==> src/rtl/fmul_arbiter_if.sv <==
// Handshake bundle between two fmul requesters, the shared multiplier and the result consumer.
interface fmul_arbiter_if;
  logic        req0_valid;
  logic        req0_ready;
  logic [31:0] req0_x1;
  logic [31:0] req0_x2;
  logic [3:0]  req0_tag;
  logic        req1_valid;
  logic        req1_ready;
  logic [31:0] req1_x1;
  logic [31:0] req1_x2;
  logic [3:0]  req1_tag;
  logic        out_valid;
  logic        out_ready;
  logic [31:0] out_y;
  logic        out_id;
  logic [3:0]  out_tag;
  logic        busy;

  modport slave (
    input  req0_valid, req0_x1, req0_x2, req0_tag,
    input  req1_valid, req1_x1, req1_x2, req1_tag,
    input  out_ready,
    output req0_ready, req1_ready,
    output out_valid, out_y, out_id, out_tag, busy
  );

  modport master (
    output req0_valid, req0_x1, req0_x2, req0_tag,
    output req1_valid, req1_x1, req1_x2, req1_tag,
    output out_ready,
    input  req0_ready, req1_ready,
    input  out_valid, out_y, out_id, out_tag, busy
  );
endinterface

==> src/rtl/fmul_arbiter.sv <==
// Two requesters share one 2-stage truncating fmul feeding a 2-entry credit-managed result FIFO.
// Define FMUL_ARB_RR_EN for round-robin arbitration; default is fixed priority to requester 0.
module fmul_arbiter (
  input  logic          clk,
  input  logic          rst,
  fmul_arbiter_if.slave bus
);
  logic        grant0, grant1, issue0, issue1, credit_ok, pop, push;
  logic [2:0]  occ;
  logic [31:0] op_x1, op_x2, y;
  logic [47:0] m_prod;
  logic        unused_prod_lsbs;

  logic [24:0] prod_d, prod_q;
  logic [8:0]  exp_d, exp_q;
  logic        sign_d, sign_q, zero_d, zero_q;
  logic        id_d, id_q, inflight_d, inflight_q;
  logic [3:0]  tag_d, tag_q;

  logic [36:0] ent0_d, ent0_q, ent1_d, ent1_q, new_ent;
  logic [1:0]  count_d, count_q;

  logic        norm;
  logic [22:0] frac;
  logic [10:0] e_b, e_res;

`ifdef FMUL_ARB_RR_EN
  logic rr_d, rr_q;
  assign grant0 = bus.req0_valid && (!bus.req1_valid || !rr_q);
  assign grant1 = bus.req1_valid && (!bus.req0_valid ||  rr_q);
  always_comb begin
    rr_d = rr_q;
    if (issue0)      rr_d = 1'b1;
    else if (issue1) rr_d = 1'b0;
  end
  always_ff @(posedge clk or posedge rst)
    if (rst) rr_q <= 1'b0;
    else     rr_q <= rr_d;
`else
  assign grant0 = bus.req0_valid;
  assign grant1 = bus.req1_valid && !bus.req0_valid;
`endif

  assign pop       = (count_q != 2'd0) && bus.out_ready;
  assign push      = inflight_q;
  assign occ       = {1'b0, count_q} + {2'b0, inflight_q} - {2'b0, pop};
  assign credit_ok = occ < 3'd2;
  assign issue0    = !rst && grant0 && credit_ok;
  assign issue1    = !rst && grant1 && credit_ok;

  // Stage 1: operand mux, mantissa product, raw exponent sum (bias removed in stage 2)
  always_comb begin
    op_x1      = issue1 ? bus.req1_x1 : bus.req0_x1;
    op_x2      = issue1 ? bus.req1_x2 : bus.req0_x2;
    m_prod     = {1'b1, op_x1[22:0]} * {1'b1, op_x2[22:0]};
    prod_d     = m_prod[47:23];
    exp_d      = {1'b0, op_x1[30:23]} + {1'b0, op_x2[30:23]};
    sign_d     = op_x1[31] ^ op_x2[31];
    zero_d     = (op_x1[30:23] == 8'd0) || (op_x2[30:23] == 8'd0);
    id_d       = issue1;
    tag_d      = issue1 ? bus.req1_tag : bus.req0_tag;
    inflight_d = issue0 || issue1;
  end
  assign unused_prod_lsbs = ^m_prod[22:0];

  always_ff @(posedge clk or posedge rst)
    if (rst) begin
      prod_q     <= '0;
      exp_q      <= '0;
      sign_q     <= 1'b0;
      zero_q     <= 1'b0;
      id_q       <= 1'b0;
      tag_q      <= '0;
      inflight_q <= 1'b0;
    end else begin
      prod_q     <= prod_d;
      exp_q      <= exp_d;
      sign_q     <= sign_d;
      zero_q     <= zero_d;
      id_q       <= id_d;
      tag_q      <= tag_d;
      inflight_q <= inflight_d;
    end

  // Stage 2: normalize and pack; biased exponent e_b <= 127 underflows, >= 382 overflows
  always_comb begin
    norm  = prod_q[24];
    frac  = norm ? prod_q[23:1] : prod_q[22:0];
    e_b   = {2'b0, exp_q} + {10'b0, norm};
    e_res = e_b - 11'd127;
    if (zero_q || e_b <= 11'd127) y = 32'h0000_0000;
    else if (e_b >= 11'd382)      y = {sign_q, 8'hFF, 23'd0};
    else                          y = {sign_q, e_res[7:0], frac};
    new_ent = {id_q, tag_q, y};
  end

  // Shift FIFO: entry 0 is always the head
  always_comb begin
    ent0_d  = ent0_q;
    ent1_d  = ent1_q;
    count_d = count_q;
    case ({push, pop})
      2'b10: begin
        if (count_q == 2'd0) ent0_d = new_ent;
        else                 ent1_d = new_ent;
        count_d = count_q + 2'd1;
      end
      2'b01: begin
        ent0_d  = ent1_q;
        count_d = count_q - 2'd1;
      end
      2'b11: begin
        if (count_q == 2'd1) ent0_d = new_ent;
        else begin
          ent0_d = ent1_q;
          ent1_d = new_ent;
        end
      end
      default: ;
    endcase
  end

  always_ff @(posedge clk or posedge rst)
    if (rst) begin
      ent0_q  <= '0;
      ent1_q  <= '0;
      count_q <= '0;
    end else begin
      ent0_q  <= ent0_d;
      ent1_q  <= ent1_d;
      count_q <= count_d;
    end

  assign bus.req0_ready = issue0;
  assign bus.req1_ready = issue1;
  assign bus.out_valid  = count_q != 2'd0;
  assign bus.out_id     = ent0_q[36];
  assign bus.out_tag    = ent0_q[35:32];
  assign bus.out_y      = ent0_q[31:0];
  assign bus.busy       = inflight_q || (count_q != 2'd0);
endmodule

==> src/flat_wrapper.sv <==
// flat-port wrapper written by rule: the top's interface ports become plain ports
module fmul_arbiter_flat 
  (clk, rst, bus_req0_valid, bus_req0_x1, bus_req0_x2, bus_req0_tag, bus_req1_valid, bus_req1_x1, bus_req1_x2, bus_req1_tag, bus_out_ready, bus_req0_ready, bus_req1_ready, bus_out_valid, bus_out_y, bus_out_id, bus_out_tag, bus_busy);
  fmul_arbiter_if bus_i ();
  input  logic clk;
  input  logic rst;
  input wire logic [$bits(bus_i.req0_valid)-1:0] bus_req0_valid;
  input wire logic [$bits(bus_i.req0_x1)-1:0] bus_req0_x1;
  input wire logic [$bits(bus_i.req0_x2)-1:0] bus_req0_x2;
  input wire logic [$bits(bus_i.req0_tag)-1:0] bus_req0_tag;
  input wire logic [$bits(bus_i.req1_valid)-1:0] bus_req1_valid;
  input wire logic [$bits(bus_i.req1_x1)-1:0] bus_req1_x1;
  input wire logic [$bits(bus_i.req1_x2)-1:0] bus_req1_x2;
  input wire logic [$bits(bus_i.req1_tag)-1:0] bus_req1_tag;
  input wire logic [$bits(bus_i.out_ready)-1:0] bus_out_ready;
  output wire logic [$bits(bus_i.req0_ready)-1:0] bus_req0_ready;
  output wire logic [$bits(bus_i.req1_ready)-1:0] bus_req1_ready;
  output wire logic [$bits(bus_i.out_valid)-1:0] bus_out_valid;
  output wire logic [$bits(bus_i.out_y)-1:0] bus_out_y;
  output wire logic [$bits(bus_i.out_id)-1:0] bus_out_id;
  output wire logic [$bits(bus_i.out_tag)-1:0] bus_out_tag;
  output wire logic [$bits(bus_i.busy)-1:0] bus_busy;
  assign bus_i.req0_valid = bus_req0_valid;
  assign bus_i.req0_x1 = bus_req0_x1;
  assign bus_i.req0_x2 = bus_req0_x2;
  assign bus_i.req0_tag = bus_req0_tag;
  assign bus_i.req1_valid = bus_req1_valid;
  assign bus_i.req1_x1 = bus_req1_x1;
  assign bus_i.req1_x2 = bus_req1_x2;
  assign bus_i.req1_tag = bus_req1_tag;
  assign bus_i.out_ready = bus_out_ready;
  assign bus_req0_ready = bus_i.req0_ready;
  assign bus_req1_ready = bus_i.req1_ready;
  assign bus_out_valid = bus_i.out_valid;
  assign bus_out_y = bus_i.out_y;
  assign bus_out_id = bus_i.out_id;
  assign bus_out_tag = bus_i.out_tag;
  assign bus_busy = bus_i.busy;
  fmul_arbiter u_core (.clk(clk), .rst(rst), .bus(bus_i));
endmodule
==> config.mk <==
export PLATFORM = ihp-sg13g2
export DESIGN_NAME = fmul_arbiter_flat
export DESIGN_NICKNAME = d
export VERILOG_FILES = /design/src/rtl/fmul_arbiter_if.sv /design/src/rtl/fmul_arbiter.sv /design/src/flat_wrapper.sv
export SDC_FILE = /design/constraint.sdc
export NUM_CORES = 2
export LEC_CHECK = 0
export BUFFER_PORTS_ARGS = -buffer_cell sg13g2_buf_4
export CELL_PAD_IN_SITES_DETAIL_PLACEMENT = 1
export CELL_PAD_IN_SITES_GLOBAL_PLACEMENT = 1
export CORE_UTILIZATION = 46
export CTS_BUF_LIST = sg13g2_buf_8
export DETAILED_ROUTE_END_ITERATION = 16
export GPL_ROUTABILITY_DRIVEN = 0
export HOLD_SLACK_MARGIN = 0.12
export PLACE_DENSITY = 0.88
export SLEW_MARGIN = 20
export SYNTH_ARGS = -nofsm -noshare
export SYNTH_HDL_FRONTEND = slang
export SYNTH_SLANG_ARGS = --single-unit
==> constraint.sdc <==
create_clock -name clk -period 7.3 [get_ports clk]
set_input_delay 1.46 -clock clk [delete_from_list [all_inputs] [get_ports clk]]
set_output_delay 1.46 -clock clk [all_outputs]
set_load 0.1 [all_outputs]
======== After elaboration in Yosys (flattened, before gate mapping) ========
Index checks and enable logic that the tools add are counted.
word-level totals
  flip-flop bits (word level) ............. 118
  output and inout bits ................... 41
  input bits .............................. 141
  logic and storage cells ................. 63
cells by class
  $mul .................................... 1
  $lt $le $gt $ge ......................... 3
  muxes and demuxes ....................... 13
  equality and inequality tests ........... 7
  $add $sub $neg .......................... 7
  reductions and logical operators ........ 21
  bitwise logic cells ..................... 1
operators by type and width
  operator                                                            count
  two-way mux 37 bit                                                  4
  one-hot mux 37 bit (3 select lines)                                 1
  two-way mux 32 bit                                                  3
  one-hot mux 37 bit (2 select lines)                                 1
  multiplier 24 x 24 -> 48 bit                                        1
  two-way mux 31 bit                                                  1
  two-way mux 23 bit                                                  1
  zero test 8 bit                                                     2
  adder 9 x 1 -> 10 bit                                               1
  greater-or-equal comparator 10 x 9 -> 1 bit, second input constant  1
  <= comparator 10 x 7 -> 1 bit, second input constant                1
  adder 8 x 8 -> 9 bit                                                1
  subtractor 8 x 7 -> 8 bit, second input constant                    1
  logical AND 1 bit                                                   6
  nonzero test 2 bit                                                  3
  equality test 2 x 1 -> 1 bit, second input constant                 2
  equality test 2 bit, second input constant                          2
  logical OR 1 bit                                                    4
  two-way mux 4 bit                                                   1
  != test 2 bit, second input constant                                2
  one-hot mux 2 bit (2 select lines)                                  1
  adder 2 x 1 -> 3 bit                                                1
  less-than comparator 3 x 2 -> 1 bit, second input constant          1
  AND reduction 3 bit                                                 1
  other kinds (9)                                                     10

======== Depth between registers and ports, before layout ========
  word-level depth ........................ 8
  depth in mapped cells ................... 50
  gate-level depth less buffers ........... 32

======== Least setup slack after synthesis ========
Ideal clock, no wire load.
  path type ............................... in2reg
  start point ............................. input port rst
  end point ............................... register u_core.prod_q[24]
  library setup time ...................... 123 ps
  arrival ................................. 7361 ps
  path slack .............................. -184 ps
  path buffers ............................ 11
  stages .................................. 41
  required time ........................... 7177 ps
  path through ............................ buf_2 -> inv_1 -> nand2b_1 -> buf_2 -> buf_4 -> buf_4 -> buf_2 -> a221oi_1 -> mux2_1 -> buf_1 -> or3_1 -> and4_1 -> buf_1 -> nor4_1 -> nor4_2 -> xnor2_1 -> xnor2_1 -> xor2_1 -> [... 5 more ...] -> a21o_1 -> a221oi_1 -> nand2b_1 -> nor2b_2 -> a221oi_1 -> o21ai_1 -> a22oi_1 -> buf_4 -> nand2b_1 -> buf_4 -> o21ai_1 -> a21oi_2 -> o21ai_1 -> o21ai_1 -> buf_2 -> nor2_2 -> nor3_1 -> a21oi_1
on the way
  cells in the longest elaborated chain, start to end .. 5
  elaborated cells on any way between the ends .. 6
  those cells by class .................... mul (1); mux (2); reduce/logical (3)
ends and longest elaborated chain
  element                                       RTL line                                RTL
  from (decl)                                   flat_wrapper.sv:6                       input logic rst;
  zero test 1 bit *                             fmul_arbiter.sv:49                      assign issue1 = !rst && grant1 && credit_ok;
  logical AND 1 bit * (2 in a row)              fmul_arbiter.sv:49
  two-way mux 32 bit, on equally long branches  fmul_arbiter.sv:53, fmul_arbiter.sv:54
  multiplier 24 x 24 -> 48 bit *                fmul_arbiter.sv:55                      m_prod = {1'b1, op_x1[22:0]} * {1'b1, op_x2[22:0]};
  net u_core.m_prod[47]                         fmul_arbiter.sv:11                      logic [47:0] m_prod;
  to (signal assigned)                          fmul_arbiter.sv:76                      prod_q <= prod_d;
  to (decl)                                     fmul_arbiter.sv:14                      logic [24:0] prod_d, prod_q;
Mark *: on every way through the listed nets, which the timed path passes. The rest lies on a longest branch.
A chain may end at the register's enable or synchronous reset.

======== Worst setup path after layout ========
  start point ............................. input port bus_req0_valid
  end point ............................... register u_core.prod_q[21]
on the way
  cells in the longest elaborated chain, start to end .. 6
  elaborated cells on any way between the ends .. 7
  those cells by class .................... mul (1); mux (2); reduce/logical (4)
ends and longest elaborated chain
  element                                       RTL line                                RTL
  from (decl)                                   flat_wrapper.sv:7                       input wire logic [$bits(bus_i.req0_valid)-1:0] bus_req0_valid;
  zero test 1 bit *                             fmul_arbiter.sv:41                      assign grant1 = bus.req1_valid && !bus.req0_valid;
  logical AND 1 bit *                           fmul_arbiter.sv:41
  logical AND 1 bit * (2 in a row)              fmul_arbiter.sv:49
  two-way mux 32 bit, on equally long branches  fmul_arbiter.sv:53, fmul_arbiter.sv:54
  multiplier 24 x 24 -> 48 bit *                fmul_arbiter.sv:55
  net u_core.m_prod[44]                         fmul_arbiter.sv:11
Marked as above.

==> flow_metrics.tcl <==
set metrics [dict create \
    status "finished with violations" \
    violations "fanout limit" \
    reg2reg_from "u_core.inflight_q" \
    io_buffers 181 \
    antenna_found_initial 0 \
    grt_first_pass_wirelength_mm 384.4 \
    start_util_pct 46.60 \
    critPathMostFrequentCell "o21ai_1" \
    crit_arrival_ns 7.14 \
    drc_errors 0 \
    path_max_fanout 8 \
    hpwl_mm 216.3 \
    min_to "u_core.ent1_q[11]" \
    tap_cells 0 \
    setup_viol 0 \
    grt_usage_pct 14.58 \
    clk_latency_ns 0.30 \
    min_period_ns 6.969 \
    syn_avg_cell_area_um2 10.89 \
    antenna_left 0 \
    grt_pass1_vias 53460 \
    metal2Wirelength_mm 116.8 \
    cts_hold_buf 0 \
    worst_ep_required_time_ns 7.47 \
    area_growth_pct -0.4014 \
    min_period_over_period_pct 95.47 \
    cp_slowest_stage_delay_ns 0.29 \
    wl_metal3_mm 115.1 \
    reg2reg_depth 39 \
    firstDrtPassIters 5 \
    dieHeight_um 467.1 \
    synth_cells 7887 \
    yosysWarningCount 1 \
    setup_ws_ns 0.3309 \
    grt_max_degree 17 \
    r2r_end "u_core.prod_q[21]" \
    r2r_slack_ns 1.28 \
    slew_viol_final 0 \
    hold_start "u_core.ent1_q[11]" \
    synth_cell_types 40 \
    cts_made_buffers 49 \
    netlist_area_um2 85890 \
    cp_slowest_cell "nor3_1" \
    drv_fanout 1 \
    fmax_ghz 0.1435 \
    avgRoutedWirePerCell_um 32.45 \
    vias 55580 \
    ys.flop_type "dfrbpq_1" \
    drt-initial-drc-count 4806 \
    antenna_cells 0 \
    cts.sinks 118 \
    place_ws_ns -0.2127 \
    worst_slew_pin_slew_ns 0.5320 \
    critPathKind "in2reg" \
    ctsHtreeMaxLevel 5 \
    syn-num-nets 8028 \
    clkSlewWorstSetupHoldPaths_ns 0.02 \
    tritoncts "built" \
    wl_mm 255.7 \
    fillCellCount 14860 \
    fin_worst_skew_ns 0.008762 \
    ys_ff_latch 118 \
    fp-row-count 113 \
    cts_buffer_depth 3 \
    cts_root_buffer "buf_8" \
    start_kind "input pin" \
    slew_headroom_pct 78.78 \
    fin_nets 8011 \
    hp-class "reg2reg" \
    die_x_um 467.1 \
    hold_depth 2 \
    final.setup.tns_ns 0 \
    pin_count 182 \
    die_area_um2 218200 \
    max_cap_viol_count 0 \
    hold_viol 0 \
    metal4_length_mm 22.45 \
    via_per_inst 7.055 \
    core_area_um2 184300 \
    drive_gt1_share_pct 4.138 \
    cp-end-kind "register" \
    grt.overflow.total 0 \
    ys_seq_area_share_pct 6.731 \
]
==> cell usage after synthesis (124+ instances only) <==
| cell | instances | area, um2 |
|---|---|---|
| a21o_1 | 143 | 1816 |
| a21oi_1 | 540 | 4899 |
| a221oi_1 | 223 | 3237 |
| a22oi_1 | 183 | 1985 |
| and2_1 | 227 | 2059 |
| buf_1 | 560 | 4064 |
| buf_2 | 300 | 2722 |
| buf_4 | 124 | 1800 |
| inv_1 | 186 | 1012 |
| mux2_1 | 350 | 6350 |
| nand2_1 | 1351 | 9805 |
| nand3_1 | 170 | 1542 |
| nand4_1 | 143 | 1557 |
| nor2_1 | 581 | 4217 |
| o21ai_1 | 675 | 6124 |
| or2_1 | 205 | 1860 |
| xnor2_1 | 846 | 12280 |
| xor2_1 | 325 | 4717 |
==> how the worst max path moves through the flow <==
stage | from | endpoint | slack, ns | cells after the start
5_1_grt | bus_req0_valid | u_core.prod_q[18] | -0.006 | 38
6_report | bus_req0_valid | u_core.prod_q[21] | 0.33 | 41
3_3_place_gp | bus_req0_valid | u_core.prod_q[21] | -0.01 | 41
2_1_floorplan | rst | u_core.prod_q[24] | 0.73 | 41
4_1_cts | bus_req0_valid | u_core.prod_q[21] | 0.09 | 37
3_5_place_dp | bus_req0_valid | u_core.prod_q[21] | -0.21 | 37
==> cell usage in the layout (no fill, tap or decap), types with 170 or more instances in the layout <==
cell type  synthesis  routed
nand3_1          170     170
xnor2_1          846     846
or2_1            205     205
nand2_1         1351    1349
nor2_1           581     581
a221oi_1         223     223
buf_1            560     738
a22oi_1          183     183
xor2_1           325     325
o21ai_1          675     675
a21oi_1          540     538
mux2_1           350     350
and2_1           227     227
buf_4            124     183
inv_1            186     195
==> through the flow <==
| stage | utilization, % | cells | hold WS (ns) | cell area (um2) |
|---|---|---|---|---|
| 2_1_floorplan | - | 7887 | 0.2633 | 85890 |
| 3_3_place_gp | 45.65 | 7807 | 0.2718 | 84150 |
| 3_5_place_dp | 45.65 | 7807 | 0.2765 | 84150 |
| 4_1_cts | 46.31 | 7866 | 0.2835 | 85360 |
| 5_1_grt | 46.41 | 7878 | 0.2915 | 85550 |
| 6_report | 46.41 | 7878 | 0.2857 | 85550 |
==> cells by family after synthesis <==
family | after synthesis | synth area share, %
and+or+nand+nor | 3240 | 31.61
AOI/OAI and AO/OA | 1779 | 21.28
DFF | 118 | 6.731
xor gates and xnor gates | 1171 | 19.79
buffers and inverters | 1223 | 12.97
muxes | 356 | 7.618
==> area by class of cell <==
| cell class | instances | area, um2 | area share [%] |
|---|---|---|---|
| Multi-Input combinational cell | 6546 | 69030 | 80.70 |
| Timing Repair Buffer | 968 | 8497 | 9.932 |
| Sequential cell | 118 | 5781 | 6.757 |
| Clock buffer | 49 | 1156 | 1.351 |
| Inverter | 187 | 1025 | 1.198 |
| Clock inverter | 10 | 54.43 | 0.06363 |
==> routing by layer <==
layer   GRT usage [%]  part of all wire [%]
Metal3          23.61                    45
Metal2          34.34                    46
Metal5         0.1548                  0.53
Metal4          1.183                   8.8
==> state kept, by name, indices dropped and copies added, names as in the netlist <==
| name | cells |
|---|---|
| u_core.tag_q | 4 |
| u_core.inflight_q | 1 |
| u_core.sign_q | 1 |
| u_core.ent0_q | 37 |
| u_core.ent1_q | 37 |
| u_core.count_q | 2 |
| u_core.exp_q | 9 |
| u_core.id_q | 1 |
| u_core.prod_q | 25 |
| u_core.zero_q | 1 |
==> repair_timing <==
action / 4_1_cts / 5_1_grt
resized for setup: 0 / 11
endpoints found under the setup margin: 0 / 11
hold endpoints to repair: 0 / 0
setup buffers: 0 / 12
==> critical path: cells and delay by family <==
kind | cells | cell delay [ns]
simple gates | 9 | 1.47
compound gates | 17 | 2.01
buf+inv | 10 | 1.44
xor+xnor | 4 | 0.58
mux | 1 | 0.18
Power is not shown: default switching activity piles up to over one toggle a cycle in this logic, so the estimate is an artifact.
